`src/rtl/fetch_queue.sv`:
```
// fetch_queue: instruction prefetch queue with in-order memory responses and redirect flush.
// Define FETCH_QUEUE_BYPASS_EN to forward a response arriving at an empty queue straight onto inst_*.
module fetch_queue #(
  parameter int unsigned DEPTH    = 4,
  parameter logic [31:0] RESET_PC = 32'h2000
) (
  input  logic        clk,
  input  logic        reset,
  output logic        imem_req_valid,
  input  logic        imem_req_ready,
  output logic [31:0] imem_addr,
  input  logic        imem_resp_valid,
  input  logic [31:0] imem_resp_data,
  output logic        inst_valid,
  input  logic        inst_ready,
  output logic [31:0] inst_data,
  output logic [31:0] inst_pc,
  input  logic        redirect_valid,
  input  logic [31:0] redirect_pc
);
  localparam int unsigned AW = $clog2(DEPTH);
  localparam int unsigned CW = AW + 1;
  logic [31:0]   data_q [DEPTH];
  logic [31:0]   pc_q [DEPTH];
  logic [AW-1:0] head_q, head_d, tail_q, tail_d;
  logic [CW-1:0] count_q, count_d, inflight_q, inflight_d, discard_q, discard_d;
  logic [31:0]   addr_q, addr_d, resp_pc_q, resp_pc_d;
  logic          accept, resp_keep, bypass, push, pop, head_valid;
  assign head_valid     = count_q != '0;
  // inflight counts every outstanding response, including those already marked for discard
  assign imem_req_valid = reset && !redirect_valid &&
                          (({1'b0, count_q} + {1'b0, inflight_q}) < (CW+1)'(DEPTH));
  assign imem_addr      = addr_q;
  assign accept         = imem_req_valid && imem_req_ready;
  assign resp_keep      = reset && imem_resp_valid && discard_q == '0 && !redirect_valid;
`ifdef FETCH_QUEUE_BYPASS_EN
  assign bypass         = resp_keep && !head_valid;
`else
  assign bypass         = 1'b0;
`endif
  assign inst_valid     = head_valid || bypass;
  assign inst_data      = head_valid ? data_q[head_q] : bypass ? imem_resp_data : '0;
  assign inst_pc        = head_valid ? pc_q[head_q] : bypass ? resp_pc_q : '0;
  assign pop            = head_valid && inst_ready && !redirect_valid;
  assign push           = resp_keep && !(bypass && inst_ready);
  always_comb begin
    inflight_d = inflight_q + CW'(accept) - CW'(imem_resp_valid);
    addr_d     = redirect_valid ? redirect_pc : accept ? addr_q + 32'd4 : addr_q;
    resp_pc_d  = redirect_valid ? redirect_pc : resp_keep ? resp_pc_q + 32'd4 : resp_pc_q;
    discard_d  = redirect_valid ? inflight_d :
                 (imem_resp_valid && discard_q != '0) ? discard_q - CW'(1) : discard_q;
    count_d    = redirect_valid ? '0 : count_q + CW'(push) - CW'(pop);
    head_d     = redirect_valid ? '0 : head_q + AW'(pop);
    tail_d     = redirect_valid ? '0 : tail_q + AW'(push);
  end
  always_ff @(posedge clk or negedge reset) begin
    if (!reset) begin
      addr_q     <= RESET_PC;
      resp_pc_q  <= RESET_PC;
      count_q    <= '0;
      inflight_q <= '0;
      discard_q  <= '0;
      head_q     <= '0;
      tail_q     <= '0;
    end else begin
      addr_q     <= addr_d;
      resp_pc_q  <= resp_pc_d;
      count_q    <= count_d;
      inflight_q <= inflight_d;
      discard_q  <= discard_d;
      head_q     <= head_d;
      tail_q     <= tail_d;
    end
  end
  always_ff @(posedge clk) begin
    if (push) begin
      data_q[tail_q] <= imem_resp_data;
      pc_q[tail_q]   <= resp_pc_q;
    end
  end
endmodule

```
`config.mk`:
```
export PLATFORM = ihp-sg13g2
export DESIGN_NAME = fetch_queue
export DESIGN_NICKNAME = d
export VERILOG_FILES = /design/src/rtl/fetch_queue.sv
export SDC_FILE = /design/constraint.sdc
export NUM_CORES = 1
export LEC_CHECK = 0
export ABC_AREA = 1
export BUFFER_PORTS_ARGS = -buffer_cell sg13g2_buf_1
export CAP_MARGIN = 20
export CORE_UTILIZATION = 38
export CTS_CLUSTER_SIZE = 4
export DETAILED_ROUTE_END_ITERATION = 7
export GPL_TIMING_DRIVEN = 0
export PLACE_DENSITY_LB_ADDON = 0.3
export SYNTH_ARGS = -nofsm -noshare
export SYNTH_HDL_FRONTEND = slang
export SYNTH_SLANG_ARGS = --single-unit
export TNS_END_PERCENT = 20
```
`constraint.sdc`:
```
create_clock -name clk -period 4.6 [get_ports clk]
set_input_delay 0.46 -clock clk [delete_from_list [all_inputs] [get_ports clk]]
set_output_delay 0.46 -clock clk [all_outputs]
set_load 0.02 [all_outputs]
```
==> results.yml, run 1 <==
run_status:
  status: "finished with violations"
  violations: "max-fanout violations"
setup_path:
  crit_type: "reg -> reg"
  cp.required_ns: 4.88
  critPathArrivalTime_ns: 3.41
  cp-end-kind: "flip-flop"
  cp_max_fo: 6
  start_kind: "flip-flop"
floorplanning:
  rows: 72
  start_util: 0.388
  tap-cell-count: 0
  die_y_um: 312
  die_area_mm2: 0.0974
  io_pins: 168
  core_area_mm2: 0.0752
  die_w_um: 312
route:
  drtIter0Drc: 765
  route.detailed.drc: 0
  via_count: 14900
  firstDrtPassIters: 5
  avgViaCountPerCell: 5.82
  ant_nets: 0
  wire_per_inst_um: 29.3
  routed_wl_um: 75000
pwr:
  power_mw: 11.1
  intPower_mw: 8.53
  power_frac_clock: 0.431
  ir_worst_vdd_mv: 8.05
  power_frac_seq: 0.414
  p_per_area_mw_per_mm2: 290
  p_leak_nw: 2550
  combPwrFrac: 0.155
  power_switching_mw: 2.58
  p_sw_frac: 0.232
sta:
  finalClockSkew_ns: 0.00800
  drv_fanout: 1
  tightest_slew_ns: 0.340
  worst_slack_ns: 1.47
  min_period_ns: 3.13
  grt_setup_unrepaired: "false"
  fmax_mhz: 320
  fin_crit_sh: 0.679
  slew_headroom: 0.864
  drv_slew: 0
  hold_viol_final: 0
  tns_ns: 0
  finalSetupViolCount: 0
  whs_ns: 0.213
layout:
  final_common_cell: "buf_1"
  final_cell_mix: "buf_1, dfrbpq_1, o21ai_1, nand2_1, tiehi"
  finalNetCount: 2621
  syn2layout_area_growth_pct: 31.4
  drive_above_1_share: 0.0499
  num-fill-cells: 4304
  num_antenna_cells: 0
clock_network:
  post-cts-setup-buffers: 0
  cts_root_buffer: "buf_8"
  clk_pin_slew_worst_paths_ns: 0.02
  insertion_delay_ns: 0.41
  cts_resized: 0
  cts.hold.buffers_added: 0
  cts_tree: "done"
  htreeDepth: 4
  clk_path_buf_depth: 3
  clkSinkCount: 331
  cts_buffers: 100
synth:
  synthCells: 1889
  syn_area_per_cell_um2: 15.4
  yosysWarnings: 1
  ys_types: 25
  ys_seq_area_frac: 0.556
  yosys_most_used_dff: "dfrbpq_1"
  netlist_area_mm2: 0.0292
  yosys_register_bits: 331
grt:
  grt_pass1_wl_um: 113000
  antenna_found_initial: 0
  grt_pass1_vias: 15400
  grt_usage: 0.0996
  gr-total-overflow: 0
  grt_start_max_net_pins: 17
place:
  gp_congestion: 0.526
  post-dp-hpwl_um: 57300
  port_buffers: 167
  post-place-ws_ns: 1.60
min_path:
  hold_path.class: "in -> reg"
job:
  cap_violations: 0
==> Yosys cell counts (2+ instances only) <==
| cell type | count | area share |
|---|---|---|
| a22oi_1 | 36 | 0.013 |
| dfrbpq_1 | 331 | 0.56 |
| nor3_1 | 13 | 0.0040 |
| nand2_2 | 4 | 0.0015 |
| nand3b_1 | 5 | 0.0022 |
| nand2_1 | 271 | 0.067 |
| buf_1 | 133 | 0.033 |
| xnor2_1 | 29 | 0.014 |
| nand3_1 | 105 | 0.033 |
| nor2b_1 | 2 | 0.00062 |
| xor2_1 | 7 | 0.0035 |
| inv_2 | 2 | 0.00050 |
| nand2b_1 | 130 | 0.040 |
| o21ai_1 | 316 | 0.098 |
| nor2_1 | 86 | 0.021 |
| nor3_2 | 7 | 0.0039 |
| nand4_1 | 10 | 0.0037 |
| inv_1 | 176 | 0.033 |
| a21oi_1 | 220 | 0.068 |
==> power groups by stage <==
stage | Sequential [mW] | Combinational (mW) | Clock (mW)
finish | 4.60 | 1.72 | 4.79
detailed placement | 4.62 | 1.70 | 0
global route | 4.63 | 1.91 | 4.93
CTS | 4.60 | 1.72 | 4.79
floorplan | 4.60 | 1.02 | 0
global placement | 4.61 | 1.56 | 0
==> critical path, cell delays in order, from the launching register on <==
cell,delay [ns]
dfrbpq_1,0.20
inv_2,0.10
nor3_2,0.15
nand4_1,0.29
nor3_2,0.17
nand4_1,0.29
nor3_2,0.18
nand4_1,0.31
nor3_2,0.22
nand3_1,0.25
nor3_2,0.14
nand3_1,0.24
nor2_2,0.14
nand3_1,0.13
nand2_1,0.06
nand3_1,0.08
nand2_1,0.05
==> final timing paths <==
kind,start,to,slack [ns],cells past startpoint
min in group asynchronous,reset,imem_addr[30]$_DFFE_PN0P_,0.56,3
worst min register to register,data_q[1][12]$_DFFE_PP_,data_q[1][12]$_DFFE_PP_,0.28,2
max in group asynchronous,reset,imem_addr[28]$_DFFE_PN0P_,3.63,4
worst max-delay path,resp_pc_q[4]$_DFFE_PN0P_,resp_pc_q[30]$_DFFE_PN0P_,1.47,16
worst max register to register,resp_pc_q[4]$_DFFE_PN0P_,resp_pc_q[30]$_DFFE_PN0P_,1.47,16
worst min-delay path,redirect_pc[1],imem_addr[1]$_DFFE_PN0P_,0.21,3
==> final cells by class <==
| cell class | instances | area, um^2 | area share |
|---|---|---|---|
| buffer | 134 | 980 | 0.0255 |
| clock buffer | 113 | 5100 | 0.133 |
| clock inverter | 1 | 5.44 | 0.000142 |
| inverter | 178 | 973 | 0.0254 |
| multi-input combinational | 1245 | 11000 | 0.287 |
| sequential | 331 | 16200 | 0.423 |
| tie | 256 | 1860 | 0.0484 |
| timing repair buffer | 305 | 2210 | 0.0577 |
==> logic make-up (layout without fill, tap and decap cells) <==
group                     count (synthesis)  count (layout)  share of synthesized area
other                                     1             256                   0.000249
DFF                                     331             331                      0.556
xor gates and xnor gates                 36              36                     0.0179
and+or+nand+nor                         637             637                      0.179
buffers and inverters                   312             731                     0.0669
AOI/OAI and AO/OA                       572             572                      0.180
==> flip-flops by register name (all words and copies together), names as in the netlist <==
signal	flops
inflight_q	3
head_q	2
discard_q	3
pc_q	128
imem_addr	31
count_q	3
tail_q	2
resp_pc_q	31
data_q	128
==> metrics by stage <==
stage | area [um^2] | utilization | cells
after global routing | 38400 | 0.510 | 2563
after CTS | 38400 | 0.510 | 2563
final | 38400 | 0.510 | 2563
after floorplan | 31000 | - | 2144
after global placement | 32200 | 0.429 | 2311
after detailed placement | 33200 | 0.442 | 2449
==> per-layer routing <==
| layer | wire, um | track usage | vias up |
|---|---|---|---|
| Metal4 | 2560 | 0.00274 | 11 |
| Metal1 | - | - | 7604 |
| Metal2 | 37600 | 0.237 | 6957 |
| Metal5 | 123 | 0.000316 | - |
| Metal3 | 34700 | 0.165 | 352 |
(Power assumes the default switching activity.)
==> run 2: changes to the inputs <==
- clock period: 4.6 -> 2.7 ns (I/O delays scaled with it)
==> results.yml, run 2 (same netlist as run 1, synthesis figures left out) <==
floorplanning:
  tap-cell-count: 0
  die_w_um: 312
  die_area_mm2: 0.0974
  core_area_mm2: 0.0752
  start_util: 0.388
  rows: 72
  die_y_um: 312
  io_pins: 168
place:
  post-dp-hpwl_um: 57300
  dpl-instance-area_mm2: 0.0332
  port_buffers: 167
  dpl.cell_count: 2449
  post-place-ws_ns: -0.291
  gp_congestion: 0.526
sta:
  worst_slack_ns: 0.116
  tns_ns: 0
  slew_headroom: 0.865
  fmax_mhz: 387
  finalClockSkew_ns: 0.00741
  fin_crit_sh: 0.957
  drv_slew: 0
  drv_fanout: 1
  min_period_ns: 2.58
  finalSetupViolCount: 0
  hold_viol_final: 0
  tightest_slew_ns: 0.339
route:
  routed_wl_um: 75500
  via_count: 15100
  drt-metal2-wl_um: 37800
  wire_per_inst_um: 29.1
  firstDrtPassIters: 5
  avgViaCountPerCell: 5.82
  ant_nets: 0
  metal3WireLength_um: 34900
  wl_metal4_um: 2820
  route.detailed.drc: 0
  drtIter0Drc: 807
layout:
  top_regs: "data_q (128), pc_q (128)"
  drive_above_1_share: 0.0535
  multi_input_area_mm2: 0.0110
  syn2layout_area_growth_pct: 32.5
  final_cell_mix: "buf_1, dfrbpq_1, o21ai_1, nand2_1, tiehi"
  final_cells: 2596
  num-fill-cells: 4285
  area.sequential_mm2: 0.0162
  final_common_cell: "buf_1"
  num_antenna_cells: 0
  stdcell_area_mm2: 0.0387
  finalNetCount: 2654
  final_core_util: 0.514
grt:
  grt_start_max_net_pins: 17
  grt_pass1_wl_um: 113000
  gr-total-overflow: 0
  antenna_found_initial: 0
  grt_pass1_vias: 15500
  grt_usage: 0.0998
setup_path:
  crit_type: "reg -> reg"
  cp_max_fo: 4
  crit_chain: "nand3_1 > nor3_2 > nand4_1 > buf_2 > nor3_2 > nand4_1 > buf_1 > nor3_2 > nand4_1 > buf_2 > nor3_2 > nand4_1 > buf_2 > nor3_2 > nand3_1 > xor2_1 > o21ai_1"
  slowest_delay_ns: 0.22
  cp.required_ns: 2.97
  critPathArrivalTime_ns: 2.86
  cp-end-kind: "flip-flop"
  start_kind: "flip-flop"
  cpMaxStageDelayCell: "dfrbpq_1"
  cp_common_cell: "nor3_2"
clock_network:
  cts_tree: "done"
  clk_path_buf_depth: 3
  htreeDepth: 4
  clk_pin_slew_worst_paths_ns: 0.02
  cts_buffers: 100
  clkSinkCount: 331
  insertion_delay_ns: 0.41
  cts_root_buffer: "buf_8"
pwr:
  power_frac_seq: 0.414
  power_frac_clock: 0.431
  intPower_mw: 14.5
  p_leak_nw: 2530
  p_per_area_mw_per_mm2: 490
  combPwrFrac: 0.155
  power_switching_mw: 4.38
  p_sw_frac: 0.232
  ir_worst_vdd_mv: 13.7
job:
  cap_violations: 0
run_status:
  violations: "max-fanout violations"
  status: "finished with violations"
min_path:
  hold_path.class: "in -> reg"
-- run 2: layout make-up --
cell class,count,share of cell area
Tie cell,256,0.0481
Buffer,134,0.0254
Multi-Input combinational cell,1245,0.285
Inverter,178,0.0253
Sequential cell,331,0.420
Timing Repair Buffer,338,0.0640
Clock inverter,1,0.000141
Clock buffer,113,0.132
-- run 2: power groups by stage --
stage          combinational (mW)  clock (mW)  sequential, mW
3_3_place_gp                 2.67           0            7.85
5_1_grt                      3.25        8.41            7.89
4_1_cts                      2.93        8.17            7.83
6_report                     2.93        8.16            7.84
3_5_place_dp                 2.90           0            7.87
2_1_floorplan                1.74           0            7.83
-- run 2: through the flow --
step | hold slack, ns | total power, mW
final | 0.0366 | 18.9
after global placement | 0.273 | 10.5
after CTS | 0.00614 | 18.9
after floorplan | 0.260 | 9.57
after global routing | 0.00952 | 19.5
after detailed placement | 0.279 | 10.8
-- run 2: final timing paths --
path                                          start                        end  slack [ns]  cells past startpoint
setup / recovery           imem_addr[4]$_DFFE_PN0P_  imem_addr[30]$_DFFE_PN0P_        0.12                     17
hold / removal                       redirect_pc[0]   resp_pc_q[0]$_DFFE_PN0P_        0.04                      3
setup reg to reg           imem_addr[4]$_DFFE_PN0P_  imem_addr[30]$_DFFE_PN0P_        0.12                     17
hold reg to reg                pc_q[0][4]$_DFFE_PP_       pc_q[0][4]$_DFFE_PP_        0.28                      2
max in group asynchronous                     reset  imem_addr[28]$_DFFE_PN0P_        1.92                      4
min in group asynchronous                     reset        tail_q[1]$_DFF_PN0_        0.38                      3
-- run 2: critical path: cells and delay by family, from the launching register on --
kind                      cells  cell delay, ns
DFF                           1            0.22
buffers and inverters         4            0.49
AOI/OAI and AO/OA             1            0.09
and+or+nand+nor              11            1.50
xor gates and xnor gates      1            0.14
-- run 2: per-layer routing --
metal / track usage / part of all wire / up-vias
Metal1: - / - / 7672
Metal2: 0.238 / 0.50 / 7040
Metal3: 0.166 / 0.46 / 405
Metal4: 0.00283 / 0.037 / 4
Metal5: 0.000316 / 0.00083 / -
-- run 2: what timing repair did --
| item | in CTS | in global routing |
|---|---|---|
| setup buffers | 4 | 28 |
| pin swaps | 5 | 18 |
| hold buffers | 1 | 0 |
| endpoints found under the setup margin | 10 | 11 |
| hold endpoints to repair | 1 | 0 |
| resized for setup | 3 | 7 |
==> run 3: changes to the inputs <==
==> constraint.sdc (replaced) <==
create_clock -name clk -period 3.1 [get_ports clk]
set_input_delay 0 -clock clk [delete_from_list [all_inputs] [get_ports clk]]
set_output_delay 0 -clock clk [all_outputs]
set_load 0.02 [all_outputs]
==> results.yml, run 3 (same netlist as run 1, synthesis figures left out) <==
place:
  post-dp-hpwl_um: 57300
  port_buffers: 167
  gp_congestion: 0.526
  dpl.cell_count: 2449
layout:
  drive_above_1_share: 0.0500
  num-fill-cells: 4211
  syn2layout_area_growth_pct: 35.6
  finalNetCount: 2699
  final_common_cell: "buf_1"
  final_core_util: 0.526
  top_regs: "data_q (128), pc_q (128)"
  final_cells: 2641
  num_antenna_cells: 0
  final_cell_mix: "buf_1, dfrbpq_1, o21ai_1, nand2_1, tiehi"
clock_network:
  clk_pin_slew_worst_paths_ns: 0.02
  cts_tree: "done"
  htreeDepth: 4
  clk_path_buf_depth: 3
  insertion_delay_ns: 0.41
  cts_buffers: 100
  clkSinkCount: 331
  cts_root_buffer: "buf_8"
floorplanning:
  rows: 72
  io_pins: 168
  die_w_um: 312
  die_y_um: 312
  start_util: 0.388
  die_area_mm2: 0.0974
  core_area_mm2: 0.0752
  tap-cell-count: 0
setup_path:
  r2r_slack_ns: 0.21
  cp-startpoint: "resp_pc_q[4]$_DFFE_PN0P_"
  r2r-end: "resp_pc_q[30]$_DFFE_PN0P_"
  crit_end: "resp_pc_q[30]$_DFFE_PN0P_"
  cp_max_fo: 6
  r2r_cells: 17
  cp.required_ns: 3.38
  crit_type: "reg -> reg"
  critPathArrivalTime_ns: 3.17
  start_kind: "flip-flop"
  r2r_start: "resp_pc_q[4]$_DFFE_PN0P_"
  cp-end-kind: "flip-flop"
pwr:
  p_per_area_mw_per_mm2: 418
  power_switching_mw: 3.82
  intPower_mw: 12.7
  power_frac_clock: 0.430
  ir_worst_vdd_mv: 12.0
  combPwrFrac: 0.158
  power_mw: 16.5
  power_frac_seq: 0.413
  p_sw_frac: 0.231
  p_leak_nw: 2500
sta:
  drv_slew: 0
  drv_fanout: 1
  grt_setup_unrepaired: "true"
  min_period_ns: 2.89
  fmax_mhz: 346
  hold_viol_final: 0
  finalClockSkew_ns: 0.00729
  tightest_slew_ns: 0.327
  slew_headroom: 0.870
  finalSetupViolCount: 0
  fin_crit_sh: 0.932
route:
  ant_nets: 0
  route.detailed.drc: 0
  drtIter0Drc: 755
  avgViaCountPerCell: 5.79
  via_count: 15300
  routed_wl_um: 75700
  wire_per_inst_um: 28.7
  firstDrtPassIters: 5
grt:
  antenna_found_initial: 0
  grt_pass1_vias: 15600
  grt_start_max_net_pins: 17
  gr-total-overflow: 0
  grt_pass1_wl_um: 114000
  grt_usage: 0.100
job:
  cap_violations: 0
min_path:
  hold_path.class: "in -> async"
run_status:
  violations: "max-fanout violations"
  status: "finished with violations"
-- run 3: metal layers --
metal / wire length (um) / track usage / vias to the layer above / share of wire
Metal5: 144 / 0.000316 / - / 0.0019
Metal3: 34700 / 0.165 / 383 / 0.46
Metal2: 38200 / 0.241 / 7132 / 0.50
Metal4: 2660 / 0.00274 / 17 / 0.035
Metal1: - / - / 7770 / -
-- run 3: worst min path at each step --
stage / depth (start not counted) / slack, ns / start / endpoint
global route: 3 / 0.11 / reset / imem_addr[30]$_DFFE_PN0P_
CTS: 3 / 0.08 / reset / imem_addr[30]$_DFFE_PN0P_
finish: 3 / 0.11 / reset / tail_q[1]$_DFF_PN0_
detailed placement: 3 / 0.17 / redirect_pc[1] / imem_addr[1]$_DFFE_PN0P_
global placement: 3 / 0.16 / redirect_pc[1] / imem_addr[1]$_DFFE_PN0P_
floorplan: 0 / 0.1 / reset / count_q[0]$_DFF_PN0_
-- run 3: what timing repair did --
| item | CTS | global route |
|---|---|---|
| setup buffers | 0 | 8 |
| hold endpoints to repair | 196 | 0 |
| gates resized for setup | 0 | 1 |
| hold buffers | 70 | 0 |
| endpoints found under the setup margin | 0 | 9 |
-- run 3: area by class of cell --
class / count / area [um^2] / area share
inverter: 178 / 973 / 0.0246
buffer: 134 / 980 / 0.0248
sequential: 331 / 16200 / 0.410
clock buffer: 113 / 5100 / 0.129
multi-input combinational: 1245 / 11000 / 0.278
timing repair buffer: 383 / 3420 / 0.0864
clock inverter: 1 / 5.44 / 0.000138
tie: 256 / 1860 / 0.0470
-- run 3: metrics by stage --
step	setup WS (ns)	hold WS [ns]	area, um^2	setup TNS [ns]
5_1_grt	-0.0331	0.112	39600	-0.0378
2_1_floorplan	0.648	0.0970	31000	0
3_3_place_gp	-0.202	0.165	32200	-39.72
3_5_place_dp	0.109	0.167	33200	0
4_1_cts	0.0483	0.0849	39500	0
6_report	0.210	0.113	39600	0
-- run 3: power by group through the flow --
stage / sequential (mW) / combinational [mW] / clock (mW)
after floorplan: 6.82 / 1.52 / 0
after global routing: 6.87 / 2.89 / 7.32
after global placement: 6.84 / 2.32 / 0
after detailed placement: 6.86 / 2.53 / 0
after CTS: 6.82 / 2.61 / 7.11
final: 6.83 / 2.60 / 7.10
-- run 3: critical path: stages (launching register included) --
cell	delay (ns)
dfrbpq_1	0.20
inv_2	0.10
nor3_2	0.15
nand4_1	0.23
nor3_2	0.15
nand4_1	0.28
nor3_2	0.18
nand4_1	0.13
buf_2	0.12
nor3_2	0.15
nand3_1	0.24
nor3_2	0.14
nand3_1	0.23
nor2_2	0.14
nand3_1	0.13
nand2_1	0.06
nand3_1	0.08
nand2_1	0.05
